[config.mk]
export PLATFORM = asap7
export DESIGN_NAME = seq_sched
export DESIGN_NICKNAME = d
export VERILOG_FILES = /design/src/rtl/seq_sched_pkg.sv /design/src/rtl/seq_sched_rr_arb2.sv /design/src/rtl/seq_sched.sv
export SDC_FILE = /design/constraint.sdc
export NUM_CORES = 1
export LEC_CHECK = 0
export ABC_AREA = 1
export BUFFER_PORTS_ARGS = -buffer_cell BUFx2_ASAP7_75t_R
export CAP_MARGIN = 20
export CELL_PAD_IN_SITES_DETAIL_PLACEMENT = 0
export CELL_PAD_IN_SITES_GLOBAL_PLACEMENT = 1
export CORE_MARGIN = 1
export CORE_UTILIZATION = 35
export CORNER = BC
export CTS_CLUSTER_SIZE = 20
export DETAILED_ROUTE_END_ITERATION = 10
export PLACE_DENSITY = 0.66
export SYNTH_ARGS = -nofsm -noshare
export SYNTH_HDL_FRONTEND = slang
export SYNTH_SLANG_ARGS = --single-unit
[constraint.sdc]
# times in ps, capacitances in fF
create_clock -name clk -period 180 [get_ports clk]
set_clock_uncertainty 20 [all_clocks]
set_input_delay 36 -clock clk [delete_from_list [all_inputs] [get_ports clk]]
set_output_delay 36 -clock clk [all_outputs]
set_load 0.5 [all_outputs]
[src/rtl/seq_sched_pkg.sv]
// rtl/seq_sched_pkg.sv - shared types and constants for the sequence scheduler
package seq_sched_pkg;

    typedef enum logic [2:0] {
        IDLE  = 3'd0,
        CLR   = 3'd1,
        SHIFT = 3'd2,
        DRAIN = 3'd3,
        DONE  = 3'd4
    } state_t;

    localparam logic ID0 = 1'b0;
    localparam logic ID1 = 1'b1;

endpackage

[src/rtl/seq_sched_rr_arb2.sv]
// rtl/seq_sched_rr_arb2.sv - two-way round-robin arbiter, pointer moves only on a grant
module rr_arb2
    import seq_sched_pkg::*;
(
    input  logic       clk,
    input  logic       reset,
    input  logic [1:0] req,
    input  logic       en,
    output logic [1:0] gnt,
    output logic       id
);

    logic       r_ptr;
    logic [1:0] w_gnt;

    always_comb begin
        w_gnt = 2'b00;
        if (en) begin
            case (req)
                2'b01:   w_gnt = 2'b01;
                2'b10:   w_gnt = 2'b10;
                2'b11:   w_gnt = (r_ptr == ID0) ? 2'b01 : 2'b10;
                default: w_gnt = 2'b00;
            endcase
        end
    end

    assign gnt = w_gnt;
    assign id  = w_gnt[1] ? ID1 : ID0;

    // Priority passes to the requester that was not just served.
    always_ff @(posedge clk or negedge reset) begin
        if (!reset) begin
            r_ptr <= ID0;
        end else if (|w_gnt) begin
            r_ptr <= ~id;
        end
    end

endmodule

[src/rtl/seq_sched.sv]
// rtl/seq_sched.sv - shares one serial detector between two word requesters, counts matches per frame
module seq_sched
    import seq_sched_pkg::*;
#(
    parameter int WIDTH = 8,
    parameter int CNTW  = 4
) (
    input  logic             clk,
    input  logic             reset,
    input  logic             req0,
    input  logic             req1,
    input  logic [WIDTH-1:0] data0,
    input  logic [WIDTH-1:0] data1,
    output logic             gnt0,
    output logic             gnt1,
    output logic             det_rst,
    output logic             det_in,
    input  logic             det_out,
    output logic             done,
    output logic             done_id,
    output logic [CNTW-1:0]  match_cnt
);

    localparam int IDXW = $clog2(WIDTH);

    state_t           r_state;
    state_t           w_next_state;
    logic [WIDTH-1:0] r_shift;
    logic [IDXW-1:0]  r_bit_idx;
    logic             r_shift_d1;
    logic             r_vld;
    logic [CNTW-1:0]  r_cnt;
    logic [CNTW-1:0]  w_cnt_next;
    logic             r_served_id;

    logic             r_gnt0;
    logic             r_gnt1;
    logic             r_det_rst;
    logic             r_det_in;
    logic             r_done;
    logic             r_done_id;
    logic [CNTW-1:0]  r_match_cnt;

    logic [1:0]       w_arb_gnt;
    logic             w_arb_id;
    logic             w_arb_en;
    logic             w_grant;
    logic             w_hit;
    logic             w_gnt0_d;
    logic             w_gnt1_d;
    logic             w_det_rst_d;
    logic             w_det_in_d;
    logic             w_done_d;

    // The cycle showing done is still IDLE-blocked so frames stay WIDTH+5 apart.
    assign w_arb_en = (r_state == IDLE) && !r_done;
    assign w_grant  = |w_arb_gnt;

    rr_arb2 u_arb (
        .clk   (clk),
        .reset (reset),
        .req   ({req1, req0}),
        .en    (w_arb_en),
        .gnt   (w_arb_gnt),
        .id    (w_arb_id)
    );

    always_ff @(posedge clk or negedge reset) begin
        if (!reset) begin
            r_state <= IDLE;
        end else begin
            r_state <= w_next_state;
        end
    end

    always_comb begin
        w_next_state = r_state;
        case (r_state)
            IDLE:    if (w_grant) w_next_state = CLR;
            CLR:     w_next_state = SHIFT;
            SHIFT:   if (r_bit_idx == '0) w_next_state = DRAIN;
            DRAIN:   w_next_state = DONE;
            DONE:    w_next_state = IDLE;
            default: w_next_state = IDLE;
        endcase
    end

    always_comb begin
        w_gnt0_d    = w_arb_gnt[0];
        w_gnt1_d    = w_arb_gnt[1];
        w_det_rst_d = (r_state == CLR);
        w_det_in_d  = (r_state == SHIFT) ? r_shift[WIDTH-1] : 1'b0;
        w_done_d    = (r_state == DONE);
    end

    // det_out lags det_in by one cycle and det_in lags SHIFT by one, hence two stages.
    assign w_hit      = r_vld && det_out;
    assign w_cnt_next = r_cnt + {{(CNTW-1){1'b0}}, w_hit};

    always_ff @(posedge clk or negedge reset) begin
        if (!reset) begin
            r_shift     <= '0;
            r_bit_idx   <= '0;
            r_shift_d1  <= 1'b0;
            r_vld       <= 1'b0;
            r_cnt       <= '0;
            r_served_id <= ID0;
        end else begin
            r_shift_d1 <= (r_state == SHIFT);
            r_vld      <= r_shift_d1;
            r_cnt      <= w_cnt_next;
            if (w_grant) begin
                r_shift     <= w_arb_gnt[1] ? data1 : data0;
                r_cnt       <= '0;
                r_served_id <= w_arb_id;
            end
            if (r_state == CLR) begin
                r_bit_idx <= IDXW'(WIDTH - 1);
            end
            if (r_state == SHIFT) begin
                r_shift   <= {r_shift[WIDTH-2:0], 1'b0};
                r_bit_idx <= r_bit_idx - 1'b1;
            end
        end
    end

    always_ff @(posedge clk or negedge reset) begin
        if (!reset) begin
            r_gnt0      <= 1'b0;
            r_gnt1      <= 1'b0;
            r_det_rst   <= 1'b1;
            r_det_in    <= 1'b0;
            r_done      <= 1'b0;
            r_done_id   <= ID0;
            r_match_cnt <= '0;
        end else begin
            r_gnt0    <= w_gnt0_d;
            r_gnt1    <= w_gnt1_d;
            r_det_rst <= w_det_rst_d;
            r_det_in  <= w_det_in_d;
            r_done    <= w_done_d;
            if (w_done_d) begin
                r_done_id   <= r_served_id;
                r_match_cnt <= w_cnt_next;
            end
        end
    end

    assign gnt0      = r_gnt0;
    assign gnt1      = r_gnt1;
    assign det_rst   = r_det_rst;
    assign det_in    = r_det_in;
    assign done      = r_done;
    assign done_id   = r_done_id;
    assign match_cnt = r_match_cnt;

endmodule

After elaboration in Yosys (flattened, before gate mapping)
Cells that the tools add are included.
{ "totals": {"regBits": 32, "inputBits": 21, "out_inout_bits": 10, "word_cells": 50} }
{ "classes": {"n_addsub": 2, "n_eq_ne": 9, "n_mux": 14, "bitwise_logic": 1, "reduce_logical": 9} }
{ "op_table": {"columns": ["operator", "count"], "rows": [
  ["8-bit 2-to-1 mux", 3],
  ["3-bit 2-to-1 mux", 4],
  ["3-bit case mux with 4 select lines", 1],
  ["3-bit by 2-bit equality test with 1-bit output (second input constant)", 2],
  ["3-bit logical NOT", 2],
  ["2-bit case mux with 3 select lines", 1],
  ["4-bit by 1-bit adder with 4-bit output", 1],
  ["2-bit equality test (second input constant)", 2],
  ["2-bit 2-to-1 mux", 2],
  ["4-bit 2-to-1 mux", 1],
  ["2-bit nonzero test", 2],
  ["3-bit by 1-bit equality test with 1-bit output (second input constant)", 1],
  ["3-bit equality test (second input constant)", 1],
  ["3-bit by 1-bit subtractor with 3-bit output (second input constant)", 1],
  ["2-bit by 1-bit equality test with 1-bit output (second input constant)", 1],
  ["1-bit logical AND", 2],
  ["1-bit 2-to-1 mux", 2],
  ["2-bit by 1-bit != test with 1-bit output (second input constant)", 1],
  ["2-bit != test (second input constant)", 1],
  ["2-bit AND reduction", 1],
  ["2-bit OR reduction", 1],
  ["1-bit logical NOT", 1],
  ["1-bit NOT", 1]
]} }

Logic depth before layout (Yosys ltp)
Gate-level depths: netlist of run 1.
{ "logic_depth": {"word_depth": 6, "mapped_depth": 7, "ltp_nobuf": 7} }

By module
A second synthesis of run 1 with hierarchy kept.
{ "unflattened": {"hier_cells": 173, "hier_area_um2": 25.296} }
{ "by_module_without_submodules": {"columns": ["module", "n_inst", "cells_per_inst", "area_each_um2", "seq_area_each_um2"], "rows": [
  ["seq_sched", 1, 161, 23.867, 11.751],
  ["rr_arb2", 1, 12, 1.429, 0.379]
]} }

Worst setup path after synthesis of run 1
No wires, ideal clock.
{ "synth_timing": {"path_kind": "flip-flop to flip-flop", "from": "register r_state[2]", "to": "register r_shift[2]", "setup_ps": 15.1, "t_arrival_ps": 154.5, "t_required_ps": 144.9, "setup_slack_ps": -9.6, "path_stages_with_launch": 7, "path_buffers": 0, "synth_period_minus_slack_ps": 189.6, "path_cell_list": "DFFASRHQNx1 NAND2x2 NOR3x2 OAI21x1 NAND2x2 NAND2x1 OAI21x1"} }
{ "synth_via": {"elab_chain_len": 6, "word_cells_on_any_way": 9, "cone_classes": "eq/ne: 1; mux: 4; reduce/logical: 4"} }
{ "synth_lines": {"columns": ["item", "line_no", "source"], "rows": [
  ["from (decl)", "seq_sched.sv:26", "state_t r_state;"],
  ["from (signal assigned)", "seq_sched.sv:72", "r_state <= w_next_state;"],
  ["3-bit logical NOT", "seq_sched.sv:56", "assign w_arb_en = (r_state == IDLE) && !r_done;"],
  ["1-bit logical AND", "seq_sched.sv:56", null],
  ["2-bit 2-to-1 mux", "seq_sched_rr_arb2.sv:18", "if (en) begin"],
  ["8-bit 2-to-1 mux", "seq_sched.sv:113", "r_shift <= w_arb_gnt[1] ? data1 : data0;"],
  ["8-bit 2-to-1 mux", "seq_sched.sv:112", "if (w_grant) begin"],
  ["8-bit 2-to-1 mux", "seq_sched.sv:120", "if (r_state == SHIFT) begin"],
  ["to (signal assigned)", "seq_sched.sv:113", null],
  ["to (signal assigned)", "seq_sched.sv:121", "r_shift <= {r_shift[WIDTH-2:0], 1'b0};"],
  ["to (decl)", "seq_sched.sv:28", "logic [WIDTH-1:0] r_shift;"]
]} }
Several ways; a longest one is shown, not always the timed one. The select of a mux whose other input is x is not followed.
A chain may end at the register's enable or synchronous reset.

Final worst setup path of run 1
{ "layout_timing": {"from": "register r_state[0]", "to": "register r_shift[7]"} }
Same word-level chain as after synthesis.

==> impl_metrics.csv, run 1 <==
group,metric,value,unit
run_status,result_of_the_run,"complete, but fails checks",
run_status,violations,"negative setup slack",
timing,setup_repair_after_global_routing_missed_its_margin,"true",
final_layout,area_of_the_multi_input_gates,11.2,sq um
detailed_routing,post_drt_wl_per_cell,1.37,um
timing,finalWorstPathRequiredPeriod,188,ps
global_routing,grtUsagem2,0.118,
final_layout,layout.core_utilization,0.481,
detailed_routing,postRouteWirelength,454,um
timing,final-hold-violation-count,0,
setup_path,worstPathArrival,193,ps
logic_synthesis,synth.lib_cells_used.distinct,27,
floorplanning,pin_count,31,
logic_synthesis,yosysSeqAreaShare,0.468,
setup_path,critical_path_peak_fanout,6,
global_routing,wire_length_of_the_first_global_routing_pass,754,um
floorplanning,fp.dieW,10.6,um
final_layout,register_area,12.1,sq um
pwr,design_power_total,0.00157,W
logic_synthesis,synthesized_netlist_cell_count,179,
floorplanning,die_h,10.6,um
min_path,worstHoldPathType,"in -> reg",
timing,final-setup-viol-count,10,
floorplanning,initial_core_util,0.363,
detailed_routing,route.antenna.remaining_nets,0,
logic_synthesis,avgSynthCellArea,0.145,sq um
pwr,vdd_drop_max,8930,uV
clocking,cts.htree.levels,2,
floorplanning,fp.coreArea,71.4,sq um
placed_design,post-dp-hpwl,344,um
timing,setup_ws,-8.14,ps
timing,clock.fmax,5.32,GHz
floorplanning,num_rows,31,
clocking,clk_root_buffer_cell,"BUFx2_ASAP7_75t_R",
final_layout,num_antenna_cells,0,
global_routing,global_route.overflow_total,0,
clocking,clock_sink_count,32,
final_layout,layout.cell_area.non_filler,34.4,sq um
logic_synthesis,postSynthRegisterBits,32,
pwr,power_density,45700,nW/um^2
global_routing,m3_grt_util,0.105,
timing,finalHoldWorstSlack,1.40,ps
final_layout,nFillCells,377,
logic_synthesis,synth.largest_area_cell,"DFFASRHQNx1_ASAP7_75t_R",
placed_design,dpl-instance-area,32.5,sq um
floorplanning,fp.dieArea,112,sq um
placed_design,placement.io_buffers,30,
setup_path,timing.critical_path.from_type,"flop",
final_layout,layout-area-overhead-vs-synth,32.8,%
global_routing,grt.total_usage,0.0541,
setup_path,critical_path.endpoint_type,"flop",
global_routing,first_global_vias,1635,
placed_design,gp_routability_congestion,0.509,
logic_synthesis,synth_async_sr_flop_share,1.00,
timing,timing_worst_slew_pin_value,52.9,ps
timing,timing.setup.tns,-56.2,ps
logic_synthesis,mapped_cell_area,25.9,sq um
clocking,cts-root-to-sink-buffers,2,
pwr,cellLeakagePower,16.6,nW
logic_synthesis,most_frequent_cell_after_synthesis,"INVx1_ASAP7_75t_R",
final_layout,finish.net_count,291,
logic_synthesis,yosys_warnings,1,
timing,finalMaxSlewViolations,0,
flow_run,max_cap_violations,0,
clocking,tritoncts_buffers,5,
logic_synthesis,postSynth.topFlopCell,"DFFASRHQNx1_ASAP7_75t_R",
detailed_routing,vias_per_cell,5.14,
global_routing,grt_util_m4,0.0243,
detailed_routing,detailedRoute.firstIterationViolations,26,
setup_path,path_class,"reg -> reg",
setup_path,timing.reg2reg.setup_slack,-8,ps
setup_path,cp_data_required_time,185,ps
clocking,cts_tree,"done",
timing,max_slew_headroom,0.835,
detailed_routing,post-route-drc-count,0,
timing,fin_crit_sh,1.05,
clocking,clock_latency_on_the_worst_skew_pair,38,ps
logic_synthesis,synthTopCellsByArea,"DFFASRHQNx1_ASAP7_75t_R (47%), NAND2x1_ASAP7_75t_R (6.8%), INVx1_ASAP7_75t_R (5.9%), NAND3x1_ASAP7_75t_R (5.6%), AOI21x1_ASAP7_75t_R (5.0%)",
global_routing,pin_count_of_the_biggest_net_entering_global_routing,17,
detailed_routing,drt_pre_antenna_iters,2,
global_routing,busiest_layer_in_global_routing,"M2",
logic_synthesis,list_of_most_frequent_post_synthesis_cells,"INVx1_ASAP7_75t_R (35), DFFASRHQNx1_ASAP7_75t_R (32), NAND2x1_ASAP7_75t_R (20), NOR2x1_ASAP7_75t_R (12)",
clocking,clkSlewWorstSetupHoldPaths,23,ps
logic_synthesis,yosys.area.top_type_share,0.468,
final_layout,layout-drive-gt1-share,0.337,
detailed_routing,vias,1705,
==> final cells by class <==
| class | count | area share |
|---|---|---|
| clock buffer | 7 | 0.0195 |
| inverter | 40 | 0.0551 |
| tie | 32 | 0.0407 |
| tap | 62 | 0.0526 |
| timing repair buffer | 59 | 0.154 |
| sequential | 32 | 0.353 |
| multi-input combinational | 100 | 0.325 |
==> worst paths after layout <==
| check | startpoint | endpoint | cells past startpoint |
|---|---|---|---|
| min reg2reg | r_shift_d1$_DFF_PN0_ | r_vld$_DFF_PN0_ | 1 |
| max reg2reg | r_state[0]$_DFFE_PN0P_ | r_shift[7]$_DFFE_PN0P_ | 6 |
| min in group asynchronous | reset | det_rst$_DFF_PN1_ | 4 |
| max in group asynchronous | reset | done$_DFF_PN0_ | 5 |
| max | r_state[0]$_DFFE_PN0P_ | r_shift[7]$_DFFE_PN0P_ | 6 |
| min | data0[0] | r_shift[0]$_DFFE_PN0P_ | 4 |
==> cell families (layout without fill, tap and decap cells) <==
| logic type | after synthesis | in the layout | synth area share |
|---|---|---|---|
| compound gates | 38 | 38 | 0.161 |
| xor+xnor | 5 | 5 | 0.0310 |
| buf+inv | 46 | 106 | 0.0985 |
| flops | 32 | 32 | 0.468 |
| other cells | 1 | 32 | 0.00169 |
| simple gates | 57 | 57 | 0.239 |
==> repair_timing <==
item | in CTS | in global routing
setup buffers | 3 | 2
cloned | 1 | 0
hold buffers | 6 | 1
hold endpoints to repair | 18 | 1
gates resized for setup | 0 | 2
setup endpoints to repair | 8 | 13
pin swaps | 8 | 3
==> layer usage <==
metal  up-vias  share of wire  wire, um
M4          16          0.088        40
M6           0              0         0
M7           -              0         0
M3          70           0.47       214
M5           0          0.031        14
M2         927           0.41       184
M1         692              -         -
==> critical path, stage by stage (launching register included) <==
cell and delay [ps]:
DFFASRHQNx1_ASAP7_75t_R 54, NAND2x2_ASAP7_75t_R 22, NOR3x2_ASAP7_75t_R 21, BUFx6f_ASAP7_75t_R 20
NAND3x1_ASAP7_75t_R 13, AOI21x1_ASAP7_75t_R 11, OAI21x1_ASAP7_75t_R 9
==> sequential cells by signal, indices dropped and copies added (netlist names) <==
signal	flops
done	1
match_cnt	4
r_shift_d1	1
r_state	3
r_bit_idx	3
gnt1	1
r_vld	1
u_arb.r_ptr	1
gnt0	1
det_rst	1
det_in	1
r_cnt	4
r_served_id	1
r_shift	8
done_id	1
==> metrics by stage <==
| stage | std cells | worst slack [ps] |
|---|---|---|
| after floorplan | 210 | -9.30 |
| after global placement | 312 | -1.56 |
| after detailed placement | 312 | -2.46 |
| after CTS | 329 | -6.87 |
| after global routing | 332 | -15.6 |
| final | 332 | -8.14 |
==> power breakdown <==
part	internal (W)	switching, W	leakage (nW)	total, W
Combinational	0.000418	0.000502	12.5	0.000921
Sequential	0.000413	0.0000645	3.59	0.000478
Clock	0.0000819	0.0000900	0.489	0.000172
Total	0.000914	0.000657	16.6	0.00157
==> placed cells by master (no fill, tap or decap), drive strengths merged, types with 2 or more instances in the layout <==
cell type	n
AO21	11
TIEHI	32
INV	40
AOI21	11
NAND2	23
BUF	66
XOR2	3
DFFASRHQN	32
OAI21	11
AND2	5
NAND3	9
AND3	4
NOR2	15
OA21	2
XNOR2	2
Power figures use the tool's default switching activity.
==> run 2, diff against run 1 <==
ABC_AREA = not set   (was 1)
==> run 2 against run 1 <==
Net effect:
- the run now ends clean
- via count fell by 9.8%
- sequential share of layout area rose by 7.0 points
- die area fell by 13%
- power fell by 25%
- critical path depth fell by 1
- register-to-register slack improved by 19 ps
- worst hold slack improved by 1.4 ps
- worst setup slack improved by 19 ps
- design area fell by 17%
- sequential power fell by 3%
- combinational power fell by 42%
- routed wire length fell by 9.0%
- critical endpoint is now done_id$_DFFE_PN0P_
==> impl_metrics.csv, run 2 <==
group,metric,value,unit
run_status,result_of_the_run,"completed",
global_routing,global_route.overflow_total,0,
logic_synthesis,synthesized_netlist_cell_count,137,
floorplanning,fp.dieW,9.91,um
final_layout,layout.core_utilization,0.464,
timing,final-hold-violation-count,0,
clocking,clk_root_buffer_cell,"BUFx2_ASAP7_75t_R",
floorplanning,die_h,9.91,um
min_path,holdPathEnd,"r_shift[6]$_DFFE_PN0P_",
timing,timing_worst_slew_pin_value,52.7,ps
detailed_routing,drt_pre_antenna_iters,3,
timing,max_slew_headroom,0.835,
pwr,switching_share,0.364,
setup_path,critical_path_peak_fanout,11,
global_routing,grt.total_usage,0.0548,
placed_design,gp_routability_congestion,0.510,
detailed_routing,detailedRoute.firstIterationViolations,26,
clocking,tritoncts_buffers,5,
pwr,power_density,41200,nW/um^2
final_layout,mostFrequentLayoutCells,"BUFx2_ASAP7_75t_R (42), DFFASRHQNx1_ASAP7_75t_R (32), TIEHIx1_ASAP7_75t_R (32)",
pwr,total_switching_power,0.000430,W
final_layout,most_common_cell_after_layout_fill_and_taps_aside,"BUFx2_ASAP7_75t_R",
detailed_routing,wirelength_m2,143,um
pwr,share_of_power_burned_in_registers,0.395,
min_path,holdPathStages,3,
setup_path,worstReg2RegStart,"r_state[2]$_DFFE_PN0P_",
clocking,cts.htree.levels,2,
placed_design,placement.io_buffers,30,
setup_path,timing.critical_path.from_type,"flop",
final_layout,largest_register,"r_shift",
timing,finalWorstPathRequiredPeriod,169,ps
floorplanning,num_rows,29,
floorplanning,initial_core_util,0.355,
detailed_routing,vias,1538,
pwr,share_clk_of_total_power,0.152,
timing,final-setup-viol-count,0,
setup_path,worstRegToRegCells,5,
setup_path,critical_path.endpoint_type,"flop",
min_path,worstHoldPathType,"in -> reg",
logic_synthesis,postSynthRegisterBits,32,
logic_synthesis,synth.largest_area_cell,"DFFASRHQNx1_ASAP7_75t_R",
floorplanning,fp.coreArea,61.7,sq um
clocking,clock_latency_on_the_worst_skew_pair,37,ps
timing,clock.fmax,5.91,GHz
timing,setup_repair_after_global_routing_missed_its_margin,"false",
logic_synthesis,mapped_cell_area,21.9,sq um
detailed_routing,post-route-drc-count,0,
setup_path,dominant_cell_type_by_count_on_the_critical_path,"BUFx3_ASAP7_75t_R",
logic_synthesis,synth.lib_cells_used.distinct,25,
placed_design,placement.setup.worst_slack,9.79,ps
final_layout,finish.net_count,237,
flow_run,max_cap_violations,0,
detailed_routing,route.antenna.remaining_nets,0,
clocking,cts.repair.resized,0,
setup_path,path_class,"reg -> reg",
final_layout,nFillCells,364,
pwr,vdd_drop_max,6920,uV
logic_synthesis,yosysSeqAreaShare,0.554,
setup_path,slowest_stage_delay_on_critical_path,53,ps
setup_path,cp_data_required_time,186,ps
pwr,p_int,0.000751,W
global_routing,pin_count_of_the_biggest_net_entering_global_routing,17,
pwr,cellLeakagePower,12.2,nW
setup_path,critPathSlowestCell,"DFFASRHQNx1_ASAP7_75t_R",
final_layout,num_antenna_cells,0,
global_routing,first_global_vias,1519,
logic_synthesis,avgSynthCellArea,0.160,sq um
logic_synthesis,synth_async_sr_flop_share,1.00,
pwr,comb_power_share,0.454,
global_routing,wire_length_of_the_first_global_routing_pass,674,um
logic_synthesis,yosys.area.top_type_share,0.554,
timing,timing.setup.tns,0,ps
clocking,clock_sink_count,32,
clocking,clkSlewWorstSetupHoldPaths,23,ps
clocking,cts_tree,"done",
logic_synthesis,postSynth.topFlopCell,"DFFASRHQNx1_ASAP7_75t_R",
setup_path,rr_endpoint,"done_id$_DFFE_PN0P_",
logic_synthesis,list_of_most_frequent_post_synthesis_cells,"DFFASRHQNx1_ASAP7_75t_R (32), INVx1_ASAP7_75t_R (27), AND2x2_ASAP7_75t_R (9), AO21x1_ASAP7_75t_R (9), AO22x1_ASAP7_75t_R (8)",
timing,setup_ws,10.7,ps
logic_synthesis,most_frequent_cell_after_synthesis,"DFFASRHQNx1_ASAP7_75t_R",
final_layout,layout-area-overhead-vs-synth,30.9,%
final_layout,largest_reg_flops,8,
setup_path,path_cells,"BUFx3 > INVx1 > AND3x1 > BUFx3 > OA21x2",
min_path,hold_crit_start,"data1[6]",
logic_synthesis,yosys_warnings,1,
pwr,design_power_total,0.00118,W
logic_synthesis,synthTopCellsByArea,"DFFASRHQNx1_ASAP7_75t_R (55%), INVx1_ASAP7_75t_R (5.4%), AO222x2_ASAP7_75t_R (4.8%), AO22x1_ASAP7_75t_R (4.8%), AND2x2_ASAP7_75t_R (3.6%)",
final_layout,layout-drive-gt1-share,0.369,
detailed_routing,m4_length,32,um
detailed_routing,postRouteWirelength,413,um
clocking,cts-root-to-sink-buffers,2,
detailed_routing,m3RoutedLength,213,um
detailed_routing,vias_per_cell,5.59,
floorplanning,fp.dieArea,98.2,sq um
setup_path,timing.reg2reg.setup_slack,11,ps
timing,finalMaxSlewViolations,0,
placed_design,post-dp-hpwl,317,um
detailed_routing,post_drt_wl_per_cell,1.50,um
setup_path,worstPathArrival,175,ps
floorplanning,pin_count,31,
timing,fin_crit_sh,0.941,
[run 2: cell types whose count changed after synthesis, moves of 4 or more]
cell,previous run,this run
NAND2x1_ASAP7_75t_R,20,4
AOI21x1_ASAP7_75t_R,11,1
NAND3x1_ASAP7_75t_R,9,0
AO22x1_ASAP7_75t_R,0,8
INVx1_ASAP7_75t_R,35,27
AO222x2_ASAP7_75t_R,0,6
NOR2x1_ASAP7_75t_R,12,6
OAI21x1_ASAP7_75t_R,11,5
AND2x2_ASAP7_75t_R,5,9
OA21x2_ASAP7_75t_R,2,6
[run 2: worst max path at each step]
stage	startpoint	endpoint	slack (ps)	depth (start not counted)
6_report	r_state[2]$_DFFE_PN0P_	done_id$_DFFE_PN0P_	11	5
5_1_grt	r_state[2]$_DFFE_PN0P_	done_id$_DFFE_PN0P_	6	5
4_1_cts	done$_DFF_PN0_	done	3	2
3_5_place_dp	req0	r_shift[2]$_DFFE_PN0P_	10	5
3_3_place_gp	req0	r_shift[2]$_DFFE_PN0P_	11	5
2_1_floorplan	r_state[2]$_DFFE_PN0P_	r_shift[0]$_DFFE_PN0P_	2	5
[run 2: per-stage QoR]
stage / cell area, sq um / hold WS [ps] / cells
after floorplan: 23.3 / -9.79 / 168
after global placement: 27.4 / 11.6 / 260
after detailed placement: 27.4 / 12.1 / 260
after CTS: 28.5 / 0.275 / 273
after global routing: 28.7 / 1.31 / 275
final: 28.7 / 2.75 / 275
[run 2: cell families after synthesis]
| logic type | count (synthesis) | synth area share |
|---|---|---|
| AOI/OAI and AO/OA | 37 | 0.205 |
| buffers and inverters | 31 | 0.0766 |
| xor gates and xnor gates | 3 | 0.0220 |
| and+or+nand+nor | 33 | 0.140 |
| DFF | 32 | 0.554 |
| other | 1 | 0.00200 |
[run 2: area by class of cell]
| type | count | area [sq um] | area share |
|---|---|---|---|
| clock buffers | 7 | 0.671 | 0.0234 |
| clock inverters | 1 | 0.0729 | 0.00254 |
| inverters | 27 | 1.18 | 0.0412 |
| multi-input cells | 73 | 8.05 | 0.281 |
| flip-flops and latches | 32 | 12.1 | 0.423 |
| well taps | 58 | 1.69 | 0.0590 |
| tie cells | 32 | 1.40 | 0.0488 |
| repair buffers | 45 | 3.47 | 0.121 |
[run 2: routing by layer]
layer | part of all wire | GRT usage
M2 | 0.35 | 0.111
M3 | 0.52 | 0.112
M4 | 0.077 | 0.0215
M5 | 0.058 | 0.0242
M6 | 0 | 0
M7 | 0 | 0
[run 2: worst max-delay path, delay by kind of cell (launching register included)]
kind,cells,cell delay (ps)
flops,1,53
buf+inv,3,49
simple gates,1,17
compound gates,1,19
[run 2: what timing repair did]
action	in CTS	in global routing
hold buffers	5	1
setup buffers	0	1
endpoints found under the hold margin	17	1
endpoints found under the setup margin	0	1
[run 2: power by group through the flow]
stage / Sequential (W) / Clock, W / Combinational, W
6_report: 0.000466 / 0.000179 / 0.000536
4_1_cts: 0.000469 / 0.000183 / 0.000534
5_1_grt: 0.000474 / 0.000190 / 0.000563
2_1_floorplan: 0.000465 / 0 / 0.000443
3_5_place_dp: 0.000478 / 0 / 0.000530
3_3_place_gp: 0.000476 / 0 / 0.000527
